$ cat src/rtl/data_requester.sv
// Outstanding-read tracker toward the DataInterface read port; in-order delivery.
// Optional: DATA_REQUESTER_ADDR_CHECK_EN flags returns whose address differs from the slot.
package DataInterface_pkg;

    localparam int ADDR_W = 8;

    typedef logic [ADDR_W-1:0] addr_t;

    typedef union packed {
        logic [127:0]     raw;
        logic [3:0][31:0] u32;
    } data_register_union_t;

    typedef struct packed {
        logic       valid;
        logic [3:0] request_id;
        logic [3:0] receive_id;
        addr_t      read_address;
    } read_request_t;

    typedef struct packed {
        logic                 valid;
        logic [3:0]           request_id;
        logic [3:0]           receive_id;
        addr_t                read_address;
        data_register_union_t data;
    } read_return_t;

endpackage

module data_requester
    import DataInterface_pkg::*;
#(
    parameter int unsigned REQUESTER_ID = 7,
    parameter int unsigned DEPTH        = 4
) (
    input  logic                 clk,
    input  logic                 rst,
    input  logic                 halt,
    input  logic                 cmd_valid,
    output logic                 cmd_ready,
    input  addr_t                cmd_address,
    output read_request_t        read_req,
    input  read_return_t         read_back,
    output logic                 rsp_valid,
    input  logic                 rsp_ready,
    output addr_t                rsp_address,
    output data_register_union_t rsp_data,
    output logic                 err
);

    localparam int IW = $clog2(DEPTH);
    localparam logic [3:0] RID = 4'(REQUESTER_ID);

    typedef enum logic [1:0] {
        FREE,
        PENDING,
        FILLED
    } slot_e;

    slot_e                st        [DEPTH];
    addr_t                slot_addr [DEPTH];
    data_register_union_t slot_data [DEPTH];

    logic [IW-1:0] head;
    logic [IW-1:0] tail;
    logic [IW-1:0] rid;
    logic          accept;
    logic          deliver;
    logic          ret_hit;
    logic          in_range;
    logic          ret_ok;
    logic          addr_bad;

    assign cmd_ready   = (st[tail] == FREE) && !halt;
    assign accept      = cmd_valid && cmd_ready;
    assign rsp_valid   = (st[head] == FILLED);
    assign deliver     = rsp_valid && rsp_ready;
    assign rsp_address = slot_addr[head];
    assign rsp_data    = slot_data[head];

    assign rid      = read_back.receive_id[IW-1:0];
    assign ret_hit  = read_back.valid && (read_back.request_id == RID);
    assign in_range = 32'(read_back.receive_id) < DEPTH;
    assign ret_ok   = ret_hit && in_range && (st[rid] == PENDING);

`ifdef DATA_REQUESTER_ADDR_CHECK_EN
    assign addr_bad = ret_ok && (read_back.read_address != slot_addr[rid]);
`else
    logic unused_ret_addr;
    assign unused_ret_addr = ^read_back.read_address;
    assign addr_bad = 1'b0;
`endif

    // Accept, capture and delivery always touch distinct slots
    always_ff @(posedge clk or negedge rst) begin
        if (!rst) begin
            for (int i = 0; i < DEPTH; i++) begin
                st[i] <= FREE;
            end
            head     <= '0;
            tail     <= '0;
            read_req <= '0;
            err      <= 1'b0;
        end else begin
            if (accept) begin
                st[tail] <= PENDING;
                tail     <= tail + 1'b1;
                read_req <= '{
                    valid:        1'b1,
                    request_id:   RID,
                    receive_id:   4'(tail),
                    read_address: cmd_address
                };
            end else begin
                read_req <= '0;
            end
            if (ret_ok) begin
                st[rid] <= FILLED;
            end
            if (deliver) begin
                st[head] <= FREE;
                head     <= head + 1'b1;
            end
            if ((ret_hit && !ret_ok) || addr_bad) begin
                err <= 1'b1;
            end
        end
    end

    always_ff @(posedge clk) begin
        if (accept) begin
            slot_addr[tail] <= cmd_address;
        end
        if (ret_ok) begin
            slot_data[rid] <= read_back.data;
        end
    end

endmodule

$ cat config.mk
export PLATFORM = ihp-sg13g2
export DESIGN_NAME = data_requester
export DESIGN_NICKNAME = d
export VERILOG_FILES = /design/src/rtl/data_requester.sv
export SDC_FILE = /design/constraint.sdc
export NUM_CORES = 1
export LEC_CHECK = 0
export ABC_AREA = 1
export BUFFER_PORTS_ARGS = -buffer_cell sg13g2_buf_2
export CAP_MARGIN = 20
export CORE_MARGIN = 20
export CORE_UTILIZATION = 40
export CTS_BUF_LIST = sg13g2_buf_4
export DETAILED_ROUTE_END_ITERATION = 8
export PLACE_DENSITY = 0.66
export SYNTH_ARGS = -nofsm -noshare
export SYNTH_HDL_FRONTEND = slang
export SYNTH_SLANG_ARGS = --single-unit
$ cat constraint.sdc
create_clock -name clk -period 2.05 [get_ports clk]
set_input_delay 0.5125 -clock clk [delete_from_list [all_inputs] [get_ports clk]]
set_output_delay 0.5125 -clock clk [all_outputs]
set_load 0.01 [all_outputs]
; ---- Word-level counts from Yosys, hierarchy flattened
; Memories as Yosys holds them, arrays and structs flattened.
; Index checks and enable logic that the tools add are counted.
; W data, S select, Z words.
[op_classes]
magnitude_cmp = 7
n_eq_ne = 3
n_reduce_logical = 13
addsub = 2
bitwise = 11
n_mux = 23
[ops]
columns = operator, count
row1 = $mux W8, 3
row2 = $mux W2, 9
row3 = $mux W17, 1
row4 = $bmux W2 S2, 3
row5 = $demux W2 S2, 3
row6 = $logic_and A1 B1 Y1, 10
row7 = $ge A3 B3 Y1 const B, 3
row8 = $lt A3 B1 Y1 const B, 3
row9 = $not A2 Y3, 3
row10 = $and A4 B4 Y4, 2
row11 = $and A8 B8 Y8, 1
row12 = $not A4 Y4, 2
row13 = $not A8 Y8, 1
row14 = $or A4 B4 Y4, 2
row15 = $add A2 B1 Y2 const B, 2
row16 = $eq A4 B3 Y1 const B, 1
row17 = $lt A4 B3 Y1 const B, 1
row18 = $mux W1, 4
row19 = $eq A2 B1 Y1 const B, 1
row20 = $eq A2 B2 Y1 const B, 1
row21 = $logic_not A1 Y1, 2
row22 = $logic_not A2 Y1, 1
[word_totals]
memories = 2
ramBits = 544
word_cells = 72
input_bits = 158
regBits = 30
[mem_list]
columns = memory, words, word_bits, rd, rd_clocked_by_memory_dff, write_ports, line
row1 = slot_data, 4, 128, 1, 0, 1, 63  ; data_register_union_t slot_data [DEPTH];
row2 = slot_addr, 4, 8, 1, 0, 1, 62  ; addr_t slot_addr [DEPTH];

; ---- Logic depth before layout (Yosys ltp)
[logic_depth]
depth_word = 12
ltp_mapped = 13
ltp_nobuf = 9

; ---- Least setup slack after synthesis
; OpenSTA, ideal clock, no wires.
[synth_path]
path_kind = input port to flip-flop
start = input port read_back[137] (netlist bit)
end = memory slot_data[3][107] (netlist bit)
t_arrival_ns = 1.320
path_stages = 12
setup_slack_ns = 0.612
setup_ns = 0.118
path_buffers = 5
path_cell_list = buf_8 -> nor2_2 -> buf_4 -> nand2_1 -> o21ai_1 -> nor2_1 -> nor2_2 -> buf_8 -> buf_16 -> buf_8 -> nand3_1 -> nand2_1
[synth_via]
elab_chain_len = 8
[synth_lines]
columns = item, line
row1 = from (decl), 44  ; input read_return_t read_back,
row2 = $not A2 Y3 (implied by the code), 85  ; assign ret_ok = ret_hit && in_range && (st[rid] == PENDING);
row3 = $bmux W2 S2, 85
row4 = $mux W2 (implied by the code) (2 in series), 85
row5 = $eq A2 B1 Y1, 85
row6 = $logic_and A1 B1 Y1, 85
row7 = $mux W1, 135  ; if (ret_ok) begin
row8 = $mux W1 (implied by the code), 136  ; slot_data[rid] <= read_back.data;
row9 = to (decl), 63
; Parallel ways exist; a longest one is shown, timed or not. The select of a mux whose other input is x is not followed.

==> out/results.ini <==
[timing]
fin_crit_ns = 2.06
hold_viol_final = 0
max_freq_ghz = 0.487
slew-limit-headroom_pct = 86.0
slew_viol_final = 0
tightestPinTransition_ns = 0.352
setup_viol = 3
setup_slack_ns = -0.00500
fin_crit_sh_pct = 100
rsz0062_at_grt = yes
clock_skew_ns = 0.0322
fanout_violations = 1

[logic_synthesis]
synthCells = 3019
synth_cell_types = 25
syn_avg_cell_area_sq_um = 17.3
ys_warn_count = 1
synth_area_sq_um = 52300
ys_seq_elements = 568
synth-seq-area-share_pct = 53.3

[grt]
antenna_found_initial = 1
grt_max_degree = 17
gr-total-overflow = 0
grt_pass1_vias = 24453
grt_pass1_wl_um = 179000
grt_usage_pct = 9.50

[final_layout]
layout-drive-gt1-share_pct = 27.5
antennaDiodeCount = 0
utilization_pct = 49.6
syn2layout_area_growth_pct = 21.6
final_cells = 4261
nets = 4347

[routing]
routed_wl_um = 119000
vias = 23317
wl_metal2_um = 62300
dr_wl_metal3_um = 54600
ant_nets = 0
drt-pass1-iter-count = 5
via_per_inst = 5.47
wl_metal4_um = 2550
drc = 0
drtIter0Drc = 1070
routedWlPerCell_um = 28.0

[floorplan]
chipWidth_um = 401
tap_cells = 0
ios = 314
rows = 94
dieArea_sq_um = 161000
design.core.area_sq_um = 128000
die_h_um = 401
start_util_pct = 40.7

[setup_path]
cp-start-kind = flip-flop
crit_required_ns = 1.54
crit_path_end_kind = output port
crit_arrival_ns = 1.54
path_max_fanout = 8
critPathKind = flip-flop to output port

[flow_run]
cap_violations = 0

[outcome]
violations = fanout limit, setup timing
status = finished with violations

[place]
place.gp.congestion = 0.512
place_ws_ns = 0.0398
place_inst = 4029
place_hpwl_um = 88800
port_buffers = 302

[clock_tree]
cts_max_path_buffers = 3
hold_buffers = 0
cts_made_buffers = 125
htreeDepth = 4
cts.sinks = 568
clk_pin_slew_ns = 0.05
clock-root-buffer = buf_4
insertion_delay_ns = 0.56
cts_tree = built

[hold_path]
hold_class = input pin to flip-flop

[pwr]
p_leak_nw = 4380
powerDensity_nw_per_um2 = 427
vdd.ir_drop.worst_mv = 14.7
power_w = 0.0272

==> area by class of cell <==
class / instances / area [sq um]
Clock inverter: 70 / 437
Clock buffer: 129 / 1870
Timing Repair Buffer: 768 / 9840
Multi-Input combinational cell: 2156 / 19500
Tie cell: 547 / 3970
Sequential cell: 568 / 27800
Inverter: 23 / 147
Fill cell: 7488 / 64700
==> worst paths after layout <==
path	to	start	depth (start not counted)	slack (ns)
worst max register to register	slot_data[1][112]$_DFFE_PP_	st[3]$_DFF_PN0_	12	0.50
worst max-delay path	rsp_data[18]	head[0]$_DFFE_PN0P_	8	-0.005
min in group asynchronous	read_req[6]$_DFF_PN0_	rst	1	0.22
worst min register to register	slot_data[1][37]$_DFFE_PP_	slot_data[1][37]$_DFFE_PP_	2	0.29
max in group asynchronous	read_req[13]$_DFF_PN0_	rst	3	1.42
worst min-delay path	slot_data[1][67]$_DFFE_PP_	read_back[67]	3	0.14
==> what timing repair did <==
action / CTS / global route
gates resized for setup: 243 / 122
setup buffers: 23 / 17
pin swaps: 50 / 74
endpoints found under the setup margin: 137 / 138
==> power by group <==
part	internal, W	switching, W
Sequential	0.0157	0.000236
Combinational	0.00302	0.00281
Clock	0.00244	0.00295
Total	0.0212	0.00600
==> critical path, stage by stage, from the launching register on <==
cell and delay (ns):
dfrbpq_2 0.23, buf_2 0.09, nor2_2 0.12, buf_16 0.14, buf_8 0.09, buf_16 0.07
a22oi_1 0.10, nand2_2 0.06, buf_2 0.09
==> per-stage QoR <==
step	hold WS (ns)	cell area [sq um]	TNS [ns]
2_1_floorplan	0.265	56200	0
3_3_place_gp	0.275	58000	0
3_5_place_dp	0.278	58000	0
4_1_cts	0.0656	62300	-10.11
5_1_grt	0.0263	63600	-22.48
6_report	0.143	63600	-0.00851
==> kinds of logic after synthesis <==
kind of cell	after synthesis	share of synthesized area (%)
and+or+nand+nor	1864	30.7
AOI/OAI and AO/OA	290	5.96
buffers and inverters	293	9.96
other	2	0.0278
xor gates and xnor gates	2	0.0556
DFF	568	53.3
==> flip-flops by register name, summed over array words and instances, names as in the netlist <==
signal and flops:
slot_data 512, slot_addr 32, read_req 11, st 8, head 2, tail 2
err 1
==> layout by cell type (no fill, tap or decap), drive strengths merged <==
master / instances
nand2b: 1
inv: 93
a21oi: 10
nand3: 559
xnor2: 2
tiehi: 544
nor2b: 14
tielo: 3
and2: 1
buf: 897
nor2: 36
nand2: 1252
o21ai: 8
a22oi: 272
nor3: 1
dfrbpq: 568
==> Yosys cell counts, drive strengths merged <==
cell type | instances | area share, %
o21ai | 8 | 0.14
a22oi | 272 | 5.6
nand3 | 559 | 9.7
xnor2 | 2 | 0.056
a21oi | 10 | 0.17
and2 | 1 | 0.017
nand2b | 1 | 0.017
nor2b | 14 | 0.25
tielo | 1 | 0.014
dfrbpq | 568 | 53
nor2 | 36 | 0.53
buf | 270 | 9.7
nor3 | 1 | 0.017
nand2 | 1252 | 20
inv | 23 | 0.26
tiehi | 1 | 0.014
==> metal layers <==
layer,part of all wire [%],vias to the layer above,global-route usage (%)
Metal1,-,12434,-
Metal3,46,392,15.9
Metal4,2.1,3,0.0886
Metal2,52,10488,22.6
Metal5,0.0033,-,0
Note: power is estimated with default switching activity, not from simulation.
